--- src/rtl/funct_sequencer_if.sv ---
// Request/strobe bundle between the surrounding control (master) and the
// R-type funct sequencer (slave).
interface funct_sequencer_if;
  logic       Start;
  logic [5:0] Funct;
  logic       Busy;
  logic       Done;
  logic       Illegal;
  logic [5:0] ALUCtrl;
  logic       MulInit;
  logic       MulStep;
  logic       HiLoWrite;
  logic [5:0] SignalOut;

  modport master (
    output Start, Funct,
    input  Busy, Done, Illegal, ALUCtrl, MulInit, MulStep, HiLoWrite, SignalOut
  );

  modport slave (
    input  Start, Funct,
    output Busy, Done, Illegal, ALUCtrl, MulInit, MulStep, HiLoWrite, SignalOut
  );
endinterface

--- src/rtl/funct_sequencer.sv ---
// Control sequencer for the R-type datapath: single-cycle ALU/shift/HiLo-read
// ops and a counted shift-add MULTU followed by a HiLo write.
module funct_sequencer #(
  parameter int unsigned MUL_CYCLES = 32,
  parameter int unsigned CNT_W      = 6
) (
  input logic              clk,
  input logic              rst_n,
  funct_sequencer_if.slave bus
);

  localparam int unsigned FW = 6;

  localparam logic [FW-1:0] F_AND   = 6'b100100;
  localparam logic [FW-1:0] F_OR    = 6'b100101;
  localparam logic [FW-1:0] F_ADD   = 6'b100000;
  localparam logic [FW-1:0] F_SUB   = 6'b100010;
  localparam logic [FW-1:0] F_SLT   = 6'b101010;
  localparam logic [FW-1:0] F_SLL   = 6'b000000;
  localparam logic [FW-1:0] F_MULTU = 6'b011001;
  localparam logic [FW-1:0] F_MFHI  = 6'b010000;
  localparam logic [FW-1:0] F_MFLO  = 6'b010010;

  typedef enum logic [2:0] {
    S_IDLE,
    S_EXEC,
    S_MINIT,
    S_MSTEP,
    S_MWB
  } state_t;

  state_t          r_state, w_state_d;
  logic [CNT_W-1:0] r_cnt, w_cnt_d;
  logic            r_busy, w_busy_d;
  logic            r_done, w_done_d;
  logic            r_illegal, w_illegal_d;
  logic [FW-1:0]   r_alu_ctrl, w_alu_ctrl_d;
  logic            r_mul_init, w_mul_init_d;
  logic            r_mul_step, w_mul_step_d;
  logic            r_hilo_write, w_hilo_write_d;
  logic [FW-1:0]   r_signal_out, w_signal_out_d;
  logic            w_legal;

  // Funct decode for the single-cycle path
  always_comb begin
    w_legal = 1'b0;
    case (bus.Funct)
      F_AND, F_OR, F_ADD, F_SUB, F_SLT, F_SLL, F_MULTU, F_MFHI, F_MFLO: w_legal = 1'b1;
      default: w_legal = 1'b0;
    endcase
  end

  // Outputs are computed for the next state so they register in step with it
  always_comb begin
    w_state_d      = r_state;
    w_cnt_d        = r_cnt;
    w_busy_d       = 1'b0;
    w_done_d       = 1'b0;
    w_illegal_d    = 1'b0;
    w_alu_ctrl_d   = r_alu_ctrl;
    w_mul_init_d   = 1'b0;
    w_mul_step_d   = 1'b0;
    w_hilo_write_d = 1'b0;
    w_signal_out_d = r_signal_out;

    case (r_state)
      S_IDLE: begin
        if (bus.Start) begin
          w_alu_ctrl_d = bus.Funct;
          w_busy_d     = 1'b1;
          if (bus.Funct == F_MULTU) begin
            w_state_d    = S_MINIT;
            w_mul_init_d = 1'b1;
            w_cnt_d      = '0;
          end else begin
            w_state_d = S_EXEC;
            w_done_d  = 1'b1;
            if (w_legal) w_signal_out_d = bus.Funct;
            else         w_illegal_d    = 1'b1;
          end
        end
      end
      S_EXEC: w_state_d = S_IDLE;
      S_MINIT: begin
        w_state_d    = S_MSTEP;
        w_busy_d     = 1'b1;
        w_mul_step_d = 1'b1;
        w_cnt_d      = '0;
      end
      S_MSTEP: begin
        w_busy_d = 1'b1;
        if (r_cnt == CNT_W'(MUL_CYCLES - 1)) begin
          w_state_d      = S_MWB;
          w_hilo_write_d = 1'b1;
          w_done_d       = 1'b1;
          w_signal_out_d = F_MULTU;
        end else begin
          w_mul_step_d = 1'b1;
          w_cnt_d      = r_cnt + CNT_W'(1);
        end
      end
      S_MWB:   w_state_d = S_IDLE;
      default: w_state_d = S_IDLE;
    endcase
  end

  always_ff @(posedge clk or negedge rst_n) begin
    if (!rst_n) begin
      r_state      <= S_IDLE;
      r_cnt        <= '0;
      r_busy       <= 1'b0;
      r_done       <= 1'b0;
      r_illegal    <= 1'b0;
      r_alu_ctrl   <= '0;
      r_mul_init   <= 1'b0;
      r_mul_step   <= 1'b0;
      r_hilo_write <= 1'b0;
      r_signal_out <= '0;
    end else begin
      r_state      <= w_state_d;
      r_cnt        <= w_cnt_d;
      r_busy       <= w_busy_d;
      r_done       <= w_done_d;
      r_illegal    <= w_illegal_d;
      r_alu_ctrl   <= w_alu_ctrl_d;
      r_mul_init   <= w_mul_init_d;
      r_mul_step   <= w_mul_step_d;
      r_hilo_write <= w_hilo_write_d;
      r_signal_out <= w_signal_out_d;
    end
  end

  assign bus.Busy      = r_busy;
  assign bus.Done      = r_done;
  assign bus.Illegal   = r_illegal;
  assign bus.ALUCtrl   = r_alu_ctrl;
  assign bus.MulInit   = r_mul_init;
  assign bus.MulStep   = r_mul_step;
  assign bus.HiLoWrite = r_hilo_write;
  assign bus.SignalOut = r_signal_out;

endmodule

--- src/flat_wrapper.sv ---
// flat-port wrapper written by rule: the top's interface ports become plain ports
module funct_sequencer_flat 
#(
  parameter int unsigned MUL_CYCLES = 32,
  parameter int unsigned CNT_W      = 6
)
  (clk, rst_n, bus_Start, bus_Funct, bus_Busy, bus_Done, bus_Illegal, bus_ALUCtrl, bus_MulInit, bus_MulStep, bus_HiLoWrite, bus_SignalOut);
  funct_sequencer_if bus_i ();
  input logic clk;
  input logic rst_n;
  input wire logic [$bits(bus_i.Start)-1:0] bus_Start;
  input wire logic [$bits(bus_i.Funct)-1:0] bus_Funct;
  output wire logic [$bits(bus_i.Busy)-1:0] bus_Busy;
  output wire logic [$bits(bus_i.Done)-1:0] bus_Done;
  output wire logic [$bits(bus_i.Illegal)-1:0] bus_Illegal;
  output wire logic [$bits(bus_i.ALUCtrl)-1:0] bus_ALUCtrl;
  output wire logic [$bits(bus_i.MulInit)-1:0] bus_MulInit;
  output wire logic [$bits(bus_i.MulStep)-1:0] bus_MulStep;
  output wire logic [$bits(bus_i.HiLoWrite)-1:0] bus_HiLoWrite;
  output wire logic [$bits(bus_i.SignalOut)-1:0] bus_SignalOut;
  assign bus_i.Start = bus_Start;
  assign bus_i.Funct = bus_Funct;
  assign bus_Busy = bus_i.Busy;
  assign bus_Done = bus_i.Done;
  assign bus_Illegal = bus_i.Illegal;
  assign bus_ALUCtrl = bus_i.ALUCtrl;
  assign bus_MulInit = bus_i.MulInit;
  assign bus_MulStep = bus_i.MulStep;
  assign bus_HiLoWrite = bus_i.HiLoWrite;
  assign bus_SignalOut = bus_i.SignalOut;
  funct_sequencer #(.MUL_CYCLES(MUL_CYCLES), .CNT_W(CNT_W)) u_core (.clk(clk), .rst_n(rst_n), .bus(bus_i));
endmodule
--- config.mk ---
export PLATFORM = asap7
export DESIGN_NAME = funct_sequencer_flat
export DESIGN_NICKNAME = d
export VERILOG_FILES = /design/src/rtl/funct_sequencer_if.sv /design/src/rtl/funct_sequencer.sv /design/src/flat_wrapper.sv
export SDC_FILE = /design/constraint.sdc
export NUM_CORES = 1
export LEC_CHECK = 0
export BUFFER_PORTS_ARGS = -buffer_cell BUFx2_ASAP7_75t_R
export CAP_MARGIN = 25
export CORE_ASPECT_RATIO = 1.1
export CORE_MARGIN = 1
export CORE_UTILIZATION = 56
export CORNER = BC
export CTS_CLUSTER_DIAMETER = 40
export CTS_CLUSTER_SIZE = 30
export DETAILED_ROUTE_END_ITERATION = 16
export GPL_TIMING_DRIVEN = 0
export HOLD_SLACK_MARGIN = 3.0
export PLACE_DENSITY_LB_ADDON = 0.05
export SLEW_MARGIN = 20
export SYNTH_ARGS = -nofsm -noshare
export SYNTH_HDL_FRONTEND = slang
export SYNTH_SLANG_ARGS = --single-unit
--- constraint.sdc ---
# times in ps, capacitances in fF
create_clock -name clk -period 234 [get_ports clk]
set_input_delay 46.8 -clock clk [delete_from_list [all_inputs] [get_ports clk]]
set_output_delay 46.8 -clock clk [all_outputs]
set_load 2 [all_outputs]
Yosys cells after proc, flatten, opt, wreduce, memory -nomap -nowiden
Index checks and enable logic that the tools add are counted.
Widths: inputs -> output; s select.
Operators by class
  reduce and logical (&&, ||, !) cells: 10
  mux-type cells: 30
  equal/unequal tests: 17
  add/sub/neg operators: 1
Operator list (number)
  $mux 6: 7
  $eq 6x6->1 const B: 5
  $eq 6x5->1 const B: 4
  $pmux 6 s3: 1
  $mux 1: 14
  $pmux 6 s2: 1
  $pmux 3 s3: 1
  $reduce_or 9->1: 1
  $add 6x1->6 const B: 1
  $eq 3x2->1 const B: 2
  $logic_not 6->1: 1
  $mux 3: 2
  $ne 2x1->1 const B: 3
  $ne 2x2->1 const B: 3
  $pmux 1 s2: 3
  $reduce_and 5->1: 1
  $reduce_and 2->1: 2
  $reduce_and 4->1: 1
  $logic_not 3->1: 1
  $reduce_bool 3->1: 1
  $mux 2: 1
  $reduce_bool 2->1: 1
  $reduce_or 2->1: 1
Word-level totals
  bits in registers: 27
  logic and storage cells: 68
  input port bits: 9
  output and inout port bits: 18

Depth between registers and ports, before layout
Gate-level depths: netlist of run 1.
  depth after elaboration: 7
  gate-level depth with buffers: 8

Worst setup path after synthesis of run 1
OpenSTA, ideal clock, no wires.
  path kind: flip-flop to flip-flop
  start point: register u_core.r_cnt[0]
  end point: register u_core.r_cnt[2]
  stages on the path, launching flop included: 7
  data arrival time: 180.2 ps
  required time: 219.2 ps
  setup time: 14.8 ps
  slack: 39.0 ps
  clock period less this slack: 195.0 ps
  cell sequence: DFFASRHQNx1 -> OR4x1 -> OR3x1 -> AO221x1 -> BUFx6f -> NAND3x2 -> AO32x2
On the way
  longest elaborated chain between the ends: 3
  elaborated cells between the ends (all ways): 6
  classes of those cells: add/sub: 1; eq/ne: 2; mux: 2; reduce/logical: 1
RTL lines
  from (decl): line funct_sequencer.sv:33  | logic [CNT_W-1:0] r_cnt, w_cnt_d;
  from (signal assigned): line funct_sequencer.sv:121  | r_cnt <= w_cnt_d;
  $add 6x1->6 or $eq 6x5->1 (tied branches): line funct_sequencer.sv:99, funct_sequencer.sv:92
  $mux 6 or $ne 2x2->1 (tied branches)
  $pmux 6 s3 or $reduce_and 4->1 (tied branches)
Several ways; a longest one is shown, not always the timed one. The select of a mux whose other input is x is not followed.
A chain may end at the register's enable or synchronous reset.

Final worst setup path of run 1
Same ends and word-level chain as after synthesis.

==> results of run 1 <==
## sequential cells by signal, indices dropped and copies added (netlist names)
name                  count
u_core.bus.Busy           1
u_core.bus.Done           1
u_core.r_state            3
u_core.bus.ALUCtrl        6
u_core.bus.HiLoWrite      1
u_core.bus.Illegal        1
u_core.bus.MulStep        1
u_core.r_cnt              6
u_core.bus.SignalOut      6
u_core.bus.MulInit        1
## through the flow
| stage | area [um2] | setup WS, ps | instances |
|---|---|---|---|
| 3_5_place_dp | 25.54 | 29.22 | 248 |
| 3_3_place_gp | 25.54 | 30.89 | 248 |
| 2_1_floorplan | 22.45 | 38.95 | 178 |
| 4_1_cts | 25.84 | 26.00 | 252 |
| 6_report | 25.84 | 26.40 | 252 |
| 5_1_grt | 25.84 | 19.41 | 252 |
## routing by layer
layer  global-route usage [%]  vias up
M5                      3.061        0
M6                          0        0
M2                      14.15      802
M1                          -      574
M3                      15.67       80
M4                      2.264       18
M7                          0        -
## worst min path at each step
stage                                      from                                  end  slack, ps  cells past startpoint
global placement    u_core.r_cnt[5]$_DFFE_PN0P_          u_core.r_cnt[5]$_DFFE_PN0P_         40                      1
detailed placement  u_core.r_cnt[5]$_DFFE_PN0P_          u_core.r_cnt[5]$_DFFE_PN0P_         42                      1
floorplan                                 rst_n    u_core.bus.ALUCtrl[0]$_DFFE_PN0P_         30                      0
global route                              rst_n  u_core.bus.SignalOut[4]$_DFFE_PN0P_         17                      1
CTS                                       rst_n       u_core.bus.HiLoWrite$_DFF_PN0_         18                      1
finish                                    rst_n       u_core.bus.HiLoWrite$_DFF_PN0_         18                      1
## power by group through the flow
stage | clock [mW] | combinational [mW] | sequential (mW)
2_1_floorplan | 0 | 0.239 | 0.270
3_3_place_gp | 0 | 0.296 | 0.274
3_5_place_dp | 0 | 0.301 | 0.276
4_1_cts | 0.0749 | 0.302 | 0.270
5_1_grt | 0.0780 | 0.314 | 0.273
6_report | 0.0732 | 0.300 | 0.270
## cells in the mapped netlist, types with 3 or more instances
| cell | n | share of area [%] |
|---|---|---|
| OA211x2_ASAP7_75t_R | 3 | 1.6 |
| OA21x2_ASAP7_75t_R | 6 | 2.9 |
| AND3x1_ASAP7_75t_R | 9 | 3.7 |
| DFFASRHQNx1_ASAP7_75t_R | 27 | 48 |
| NOR2x1_ASAP7_75t_R | 8 | 3.3 |
| OR3x1_ASAP7_75t_R | 4 | 1.6 |
| AO21x1_ASAP7_75t_R | 9 | 3.7 |
| INVx1_ASAP7_75t_R | 35 | 7.2 |
| AND4x1_ASAP7_75t_R | 4 | 1.9 |
| OR2x2_ASAP7_75t_R | 3 | 1.2 |
| NAND2x1_ASAP7_75t_R | 4 | 1.6 |
| OR4x1_ASAP7_75t_R | 3 | 1.4 |
| BUFx3_ASAP7_75t_R | 3 | 1.2 |
| AOI22x1_ASAP7_75t_R | 5 | 3.4 |
| AND2x2_ASAP7_75t_R | 6 | 2.5 |
## cell type report
type / count / area, um2
Buffer: 7 / 0.8019
Clock buffer: 4 / 0.2916
Fill cell: 208 / 10.38
Inverter: 37 / 1.648
Multi-Input combinational cell: 80 / 8.588
Sequential cell: 27 / 10.24
Tap cell: 46 / 1.341
Tie cell: 27 / 1.181
Timing Repair Buffer: 24 / 1.750
## critical path, cell delays in order (launching register included)
cell                     delay, ps
DFFASRHQNx1_ASAP7_75t_R         58
OR4x1_ASAP7_75t_R               33
OR3x1_ASAP7_75t_R               26
AO221x1_ASAP7_75t_R             26
BUFx6f_ASAP7_75t_R              17
NAND3x2_ASAP7_75t_R             13
AO32x2_ASAP7_75t_R              23
## cell families after synthesis
logic type | count (synthesis) | synth area share (%)
simple gates | 47 | 22.37
flops | 27 | 48.02
compound gates | 33 | 17.92
other cells | 1 | 0.2052
buf+inv | 44 | 11.49
==> metrics.txt, run 1 <==
run status=finished, final reports clean; total global-route track usage=7.212%; number of gates resized after cts=0; M4 Wirelength=31 um; Mapped Cells=152; number of buffers added to fix hold violations after cts=0; root buffer cell=BUFx2_ASAP7_75t_R; Req. time, crit path=262 ps; terminus of the critical flop-to-flop path=u_core.r_cnt[2]$_DFFE_PN0P_; worst endpoint data arrival time=235 ps; final count of negative-setup-slack endpoints=0; Static Leakage=13.01 nW; DR vias/cell=5.849; routed len/inst=1.437 um; maximum root-to-sink buffer count=2; Clk pwr share=11.4%; largest clock skew in the final design=3.481 ps; Slew headroom=71.89%; GPL Wtd Cong=0.4993; CP Max Fanout=6; area enclosed by the die boundary=66.76 um2; Detail Route Antenna Nets=0; wire length after detailed routing=362 um; Netlist Area Pre-Place=21.32 um2; Pre-Repair DR Iteration Count=2; nature of the critical path endpoint=register; Worst Setup SP=u_core.r_cnt[0]$_DFFE_PN0P_; via count of the routed design=1,474; commonest cells after routing, fill and taps aside=INVx1_ASAP7_75t_R, BUFx2_ASAP7_75t_R, DFFASRHQNx1_ASAP7_75t_R, TIEHIx1_ASAP7_75t_R; mean cell area of the mapped netlist=0.1402 um2; sequential share of power=42.0%; transition at the pin with the smallest max-transition slack=89.95 ps; standard cell core area=36.22 um2; overall power consumption=0.6434 mW; number of top-level pins=27; unrepaired setup endpoints after global routing=false; Max Transition Viols Final=0; most frequent standard cell in the layout excluding fill and tap cells=INVx1_ASAP7_75t_R; Inserted Clock Buffers=3; design internal power=0.4045 mW; fraction of final layout cells sized beyond drive strength 1=30.58%; CTS tree=done; Area Growth Syn to Fin=21.20%; Clock Latency Late Sink=37 ps; HPWL after DPL=287.5 um; number of antenna diodes=0; sequential area share after synthesis=48.02%; final worst hold slack=18.19 ps; total of buffers placed on input and output ports=24; combinational power share=46.7%; routed length on M2=120 um; number of post-CTS setup repair buffers=0; Power Density=24,900 nW/um2; P_sw=0.2389 mW; global-route wire length before repair=605 um; die width=7.882 um; initial core utilization=58.86%; Yosys cell types=32; Max rail drop VDD=16.70 mV; uppermost routed layer=M5; worst-case register-to-register setup slack=26 ps; via count of the first global-routing pass=1,438; Hold/Removal Path Class=input port to async pin; sw frac=37.12%; CTS clk-pin slew, worst paths=32 ps; type of the worst setup path=register to register; achievable clock frequency=4817 MHz; clk sinks=27; remaining design rule violation count=0; number of failing hold endpoints at the final stage=0; maximum level of the CTS H-tree=1; final sum of negative setup slack=0 ps; std cell rows=23; number of cell instances on the worst register-to-register path=6; ys flop type=DFFASRHQNx1_ASAP7_75t_R; flip-flop and latch count after synthesis=27; proportion of register bits with asynchronous set or reset after synthesis=100.0%; number of max-cap violations=0; largest net degree at the start of global routing=28; number of synthesis warnings=1; startpoint of the worst register-to-register path=u_core.r_cnt[0]$_DFFE_PN0P_; number of DRC markers after the initial detailed-route iteration=28; die boundary height=8.470 um; part of the cycle the worst path needs=88.72%; end point of the critical path=u_core.r_cnt[2]$_DFFE_PN0P_; net count reported at finish=216; min cycle time layout=207.6 ps; nature of the critical path startpoint=register; core utilization of the finished layout=71.34%; total global routing overflow=0; M3 wirelength from detailed routing=192 um
Note: power is estimated with default switching activity, not from simulation.
==> inputs of run 2 (changes only) <==
Settings changed: CORE_UTILIZATION 56 to 54.
==> metrics.txt, run 2 (synthesis results as in run 1) <==
DR vias/cell=5.815 (-0.59%); area enclosed by the die boundary=68.63 um2 (+2.8%); M3 wirelength from detailed routing=192 um (unchanged); number of max-cap violations=0 (unchanged); Area Growth Syn to Fin=21.48%; Req. time, crit path=261 ps (about the same); via count of the routed design=1,477 (+0.20%); achievable clock frequency=4797 MHz (-0.41%); number of gates resized after cts=0 (unchanged); min cycle time layout=208.5 ps (+0.8575 ps); Clk pwr share=11.4% (about the same); total global-route track usage=6.709% (-0.50 points); net count reported at finish=216 (unchanged); Static Leakage=13.01 nW (unchanged); final count of negative-setup-slack endpoints=0 (unchanged); largest clock skew in the final design=3.328 ps (-0.1536 ps); CTS tree=done; Worst Setup SP=u_core.r_cnt[0]$_DFFE_PN0P_; Max rail drop VDD=4.330 mV (-74%); fill count=218 (+4.8%); maximum root-to-sink buffer count=2 (unchanged); design internal power=0.4046 mW (about the same); total global routing overflow=0 (unchanged); nature of the critical path endpoint=register; largest net degree at the start of global routing=28 (unchanged); transition at the pin with the smallest max-transition slack=85.08 ps (-4.874 ps); P_sw=0.2390 mW (about the same); Max Transition Viols Final=0 (unchanged); run status=finished, final reports clean; root buffer cell=BUFx2_ASAP7_75t_R; Cell Chain, Critical Path=OR4x1 -> OR3x1 -> AO221x1 -> BUFx6f -> NAND3x2 -> AO32x2; nature of the critical path startpoint=register; number of failing hold endpoints at the final stage=0 (unchanged); HPWL after DPL=282.7 um (-1.7%); Pre-Repair DR Iteration Count=4 (+2); routed length on M2=129 um (+7.5%); fraction of final layout cells sized beyond drive strength 1=30.58% (unchanged); die boundary height=8.589 um (+1.4%); number of DRC markers after the initial detailed-route iteration=5 (-82%); routed len/inst=1.413 um (-1.6%); maximum single-stage delay on the critical path=59 ps (about the same); most frequent standard cell in the layout excluding fill and tap cells=INVx1_ASAP7_75t_R; type of the worst setup path=register to register; sw frac=37.13% (about the same); initial core utilization=55.38% (-3.5 points); number of cell instances on the worst register-to-register path=6 (unchanged); total of buffers placed on input and output ports=24 (unchanged); global-route wire length before repair=619 um (+2.3%); number of antenna diodes=0 (unchanged); worst endpoint data arrival time=236 ps (about the same); Detail Route Antenna Nets=0 (unchanged); Hold/Removal Path Class=input port to async pin; standard cell core area=38.49 um2 (+6.3%); maximum level of the CTS H-tree=1 (unchanged); std cell rows=24 (+4.3%); master of the slowest instance on the critical path=DFFASRHQNx1_ASAP7_75t_R; remaining design rule violation count=0 (unchanged); overall power consumption=0.6435 mW (about the same); core utilization of the finished layout=67.27% (-4.1 points); post-detailed-placement cell area=25.60 um2 (+0.23%); number of buffers added to fix hold violations after cts=0 (unchanged); wire length after detailed routing=359 um (-0.83%); cell area after layout=25.89 um2 (+0.23%); commonest cells after routing, fill and taps aside=INVx1_ASAP7_75t_R, BUFx2_ASAP7_75t_R, DFFASRHQNx1_ASAP7_75t_R, TIEHIx1_ASAP7_75t_R; unrepaired setup endpoints after global routing=false; die width=7.990 um (+1.4%); Slew headroom=73.41% (+1.5 points); sequential share of power=42.1% (about the same); Inserted Clock Buffers=3 (unchanged); startpoint of the worst register-to-register path=u_core.r_cnt[0]$_DFFE_PN0P_; CP Max Fanout=6 (unchanged); CTS clk-pin slew, worst paths=32 ps (about the same); final sum of negative setup slack=0 ps (unchanged); part of the cycle the worst path needs=89.08% (+0.37 points); Power Density=24,850 nW/um2 (-0.21%); GPL Wtd Cong=0.5045 (+1.0%); M4 Wirelength=24 um (-23%); via count of the first global-routing pass=1,416 (-1.5%); number of top-level pins=27 (unchanged); combinational power share=46.6% (about the same); number of post-CTS setup repair buffers=0 (unchanged); Clock Latency Late Sink=37 ps (about the same); clk sinks=27 (unchanged)
==> run 2: cell counts in the layout (fill, tap and decap cells not counted) <==
Identical to the previous run, type by type.
==> run 2: area by class of cell <==
class | instances | area (um2) | share of cell area, %
Clock buffer | 4 | 0.2916 | 1.126
Sequential cell | 27 | 10.24 | 39.53
Tie cell | 27 | 1.181 | 4.561
Multi-Input combinational cell | 80 | 8.588 | 33.16
Tap cell | 48 | 1.400 | 5.405
Inverter | 37 | 1.648 | 6.363
Timing Repair Buffer | 24 | 1.750 | 6.757
Buffer | 7 | 0.8019 | 3.097
==> run 2: per-stage QoR <==
step	std cells	hold WS, ps	worst slack [ps]
after floorplan	178	29.90	38.95
after global placement	250	40.31	31.38
after detailed placement	250	40.48	28.90
after CTS	254	18.96	25.98
after global routing	254	17.26	21.00
final	254	17.53	25.54
==> run 2: final timing paths <==
check / slack [ps] / end
min reg2reg: 41 / u_core.r_cnt[5]$_DFFE_PN0P_
min in group clk: 22 / u_core.bus.MulInit$_DFF_PN0_
max in group asynchronous: 197 / u_core.bus.ALUCtrl[0]$_DFFE_PN0P_
max: 26 / u_core.r_cnt[2]$_DFFE_PN0P_
max reg2reg: 26 / u_core.r_cnt[2]$_DFFE_PN0P_
min: 18 / u_core.bus.HiLoWrite$_DFF_PN0_
==> run 2: critical path, delay by kind of cell, from the launching register on <==
kind | cells | cell delay (ps)
AO/OA/AOI/OAI | 2 | 49
buffers and inverters | 1 | 17
flip-flops | 1 | 59
AND/OR/NAND/NOR | 3 | 73
==> run 2: power groups by stage <==
stage               clock, mW  combinational (mW)  sequential (mW)
floorplan                   0               0.239            0.270
global placement            0               0.296            0.274
detailed placement          0               0.300            0.276
CTS                    0.0746               0.301            0.271
global route           0.0792               0.312            0.274
finish                 0.0731               0.300            0.271
==> run 2: routing by layer <==
layer	GRT usage [%]	part of all wire, %	vias to the layer above
M7	0	0	-
M6	0	0	0
M5	2.354	3.6	0
M4	1.716	6.7	17
M3	14.40	53	73
M2	13.97	36	813
M1	-	-	574
==> inputs of run 3 (changes only) <==
--- a/config.mk
+++ b/config.mk
@@ -9,5 +9,5 @@
 export CAP_MARGIN = 25
 export CORE_ASPECT_RATIO = 1.1
-export CORE_MARGIN = 1
+export CORE_MARGIN = 1.2
 export CORE_UTILIZATION = 54
 export CORNER = BC
@@ -18,5 +18,4 @@
 export HOLD_SLACK_MARGIN = 3.0
 export PLACE_DENSITY_LB_ADDON = 0.05
-export SLEW_MARGIN = 20
 export SYNTH_ARGS = -nofsm -noshare
 export SYNTH_HDL_FRONTEND = slang
==> constraint.sdc (replaced) <==
# times in ps, capacitances in fF
create_clock -name clk -period 234 [get_ports clk]
set_input_delay 46.8 -clock clk [delete_from_list [all_inputs] [get_ports clk]]
set_output_delay 46.8 -clock clk [all_outputs]
set_load 5 [all_outputs]
==> metrics.txt, run 3 (synthesis results as in run 1) <==
Clock Latency Late Sink=37 ps (about the same); sw frac=40.58% (+3.4 points); clk sinks=27 (unchanged); number of antenna diodes=0 (unchanged); M3 wirelength from detailed routing=185 um (-3.6%); HPWL after DPL=287.4 um (+1.7%); number of failing hold endpoints at the final stage=0 (unchanged); final count of negative-setup-slack endpoints=0 (unchanged); part of the cycle the worst path needs=88.93% (-0.16 points); routed len/inst=1.437 um (+1.6%); die width=8.390 um (+5.0%); maximum level of the CTS H-tree=1 (unchanged); nature of the critical path startpoint=register; Static Leakage=13.01 nW (unchanged); count of placed standard cells including taps=248 (-0.80%); fraction of final layout cells sized beyond drive strength 1=30.58% (unchanged); total global-route track usage=6.555% (-0.15 points); P_sw=0.2770 mW (+16%); Hold/Removal Path Class=input port to async pin; worst endpoint data arrival time=235 ps (about the same); die boundary height=8.989 um (+4.7%); number of top-level pins=27 (unchanged); design internal power=0.4056 mW (+0.26%); Max rail drop VDD=7.959 mV (+84%); Area Growth Syn to Fin=21.20%; fill count=208 (-4.6%); Power Density=26,420 nW/um2 (+6.3%); initial core utilization=57.79% (+2.4 points); run status=finished, final reports clean; Pre-Repair DR Iteration Count=2 (-2); commonest cells after routing, fill and taps aside=INVx1_ASAP7_75t_R, BUFx2_ASAP7_75t_R, DFFASRHQNx1_ASAP7_75t_R, TIEHIx1_ASAP7_75t_R; std cell rows=23 (-4.2%); unrepaired setup endpoints after global routing=false; nature of the critical path endpoint=register; total global routing overflow=0 (unchanged); routed length on M2=131 um (+1.6%); Slew headroom=72.68% (-0.74 points); most frequent standard cell in the layout excluding fill and tap cells=INVx1_ASAP7_75t_R; via count of the routed design=1,488 (+0.74%); number of buffers added to fix hold violations after cts=0 (unchanged); number of gates resized after cts=0 (unchanged); transition at the pin with the smallest max-transition slack=87.43 ps (+2.355 ps); Clk pwr share=10.7% (-0.7 points); M4 Wirelength=35 um (+46%); count of non-filler cells in the finished layout=252 (-0.79%); Max Transition Viols Final=0 (unchanged); CP Max Fanout=6 (unchanged); core utilization of the finished layout=70.04% (+2.8 points); DR vias/cell=5.905 (+1.5%); Post-Place Worst Slack=29.99 ps (+1.095 ps); GPL Wtd Cong=0.5007 (-0.75%); root buffer cell=BUFx2_ASAP7_75t_R; global-route wire length before repair=637 um (+2.9%); total of buffers placed on input and output ports=24 (unchanged); Detail Route Antenna Nets=0 (unchanged); net count reported at finish=216 (unchanged); Req. time, crit path=261 ps (about the same); type of the worst setup path=register to register; largest clock skew in the final design=3.337 ps (+0.009190 ps); Inserted Clock Buffers=3 (unchanged); number of post-CTS setup repair buffers=0 (unchanged); via count of the first global-routing pass=1,449 (+2.3%); min cycle time layout=208.1 ps (-0.3680 ps); largest net degree at the start of global routing=28 (unchanged); wire length after detailed routing=362 um (+0.84%); number of max-cap violations=0 (unchanged); post-layout worst setup margin=25.91 ps (+0.3680 ps); maximum root-to-sink buffer count=2 (unchanged); number of DRC markers after the initial detailed-route iteration=14 (+9); CTS clk-pin slew, worst paths=31 ps (about the same); remaining design rule violation count=0 (unchanged); combinational power share=49.7% (+3.1 points); area enclosed by the die boundary=75.42 um2 (+9.9%); CTS tree=done; final sum of negative setup slack=0 ps (unchanged); sequential share of power=39.6% (-2.5 points); standard cell core area=36.89 um2 (-4.2%); achievable clock frequency=4806 MHz (+0.18%)
[run 3: cell counts in the layout (fill, tap and decap cells not counted)]
Identical to the previous run, type by type.
[run 3: critical path: stages, from the launching register on]
cell	delay (ps)
DFFASRHQNx1_ASAP7_75t_R	59
OR4x1_ASAP7_75t_R	33
OR3x1_ASAP7_75t_R	26
AO221x1_ASAP7_75t_R	26
BUFx6f_ASAP7_75t_R	17
NAND3x2_ASAP7_75t_R	13
AO32x2_ASAP7_75t_R	23
[run 3: final cells by class]
type                       instances  area (um2)  area share [%]
tie                               27       1.181           4.571
timing repair buffer              24       1.750           6.772
buffer                             7      0.8019           3.104
clock buffer                       4      0.2916           1.129
tap                               46       1.341           5.192
sequential                        27       10.24           39.62
inverter                          37       1.648           6.377
multi-input combinational         80       8.588           33.24
[run 3: power groups by stage]
stage | Sequential (mW) | Clock (mW) | Combinational [mW]
finish | 0.271 | 0.0730 | 0.339
global route | 0.274 | 0.0775 | 0.355
CTS | 0.271 | 0.0745 | 0.340
detailed placement | 0.276 | 0 | 0.339
global placement | 0.274 | 0 | 0.334
floorplan | 0.270 | 0 | 0.277
[run 3: path summary, 6_finish.rpt]
path / depth (start not counted) / slack (ps) / end / start
worst min-delay path: 1 / 18 / u_core.bus.SignalOut[0]$_DFFE_PN0P_ / rst_n
worst max-delay path: 6 / 26 / u_core.r_cnt[2]$_DFFE_PN0P_ / u_core.r_cnt[0]$_DFFE_PN0P_
max in group asynchronous: 1 / 196 / u_core.r_cnt[5]$_DFFE_PN0P_ / rst_n
min in group clk: 2 / 22 / u_core.bus.MulInit$_DFF_PN0_ / bus_Funct[0]
worst min register to register: 1 / 40 / u_core.r_cnt[5]$_DFFE_PN0P_ / u_core.r_cnt[5]$_DFFE_PN0P_
worst max register to register: 6 / 26 / u_core.r_cnt[2]$_DFFE_PN0P_ / u_core.r_cnt[0]$_DFFE_PN0P_
[run 3: metal layers]
metal | GRT usage [%] | share of wire, % | vias to the layer above
M4 | 2.192 | 9.7 | 12
M3 | 14.20 | 51 | 77
M2 | 13.36 | 36 | 825
M7 | 0 | 0 | -
M1 | - | - | 574
M6 | 0 | 0 | 0
M5 | 2.082 | 2.8 | 0
[run 3: through the flow]
stage,power (mW),hold slack (ps),cell area [um2]
after floorplan,0.5466,29.90,22.45
after global placement,0.6079,39.93,25.54
after detailed placement,0.6145,40.07,25.54
after CTS,0.6853,18.58,25.84
after global routing,0.7066,18.87,25.84
final,0.6826,18.15,25.84
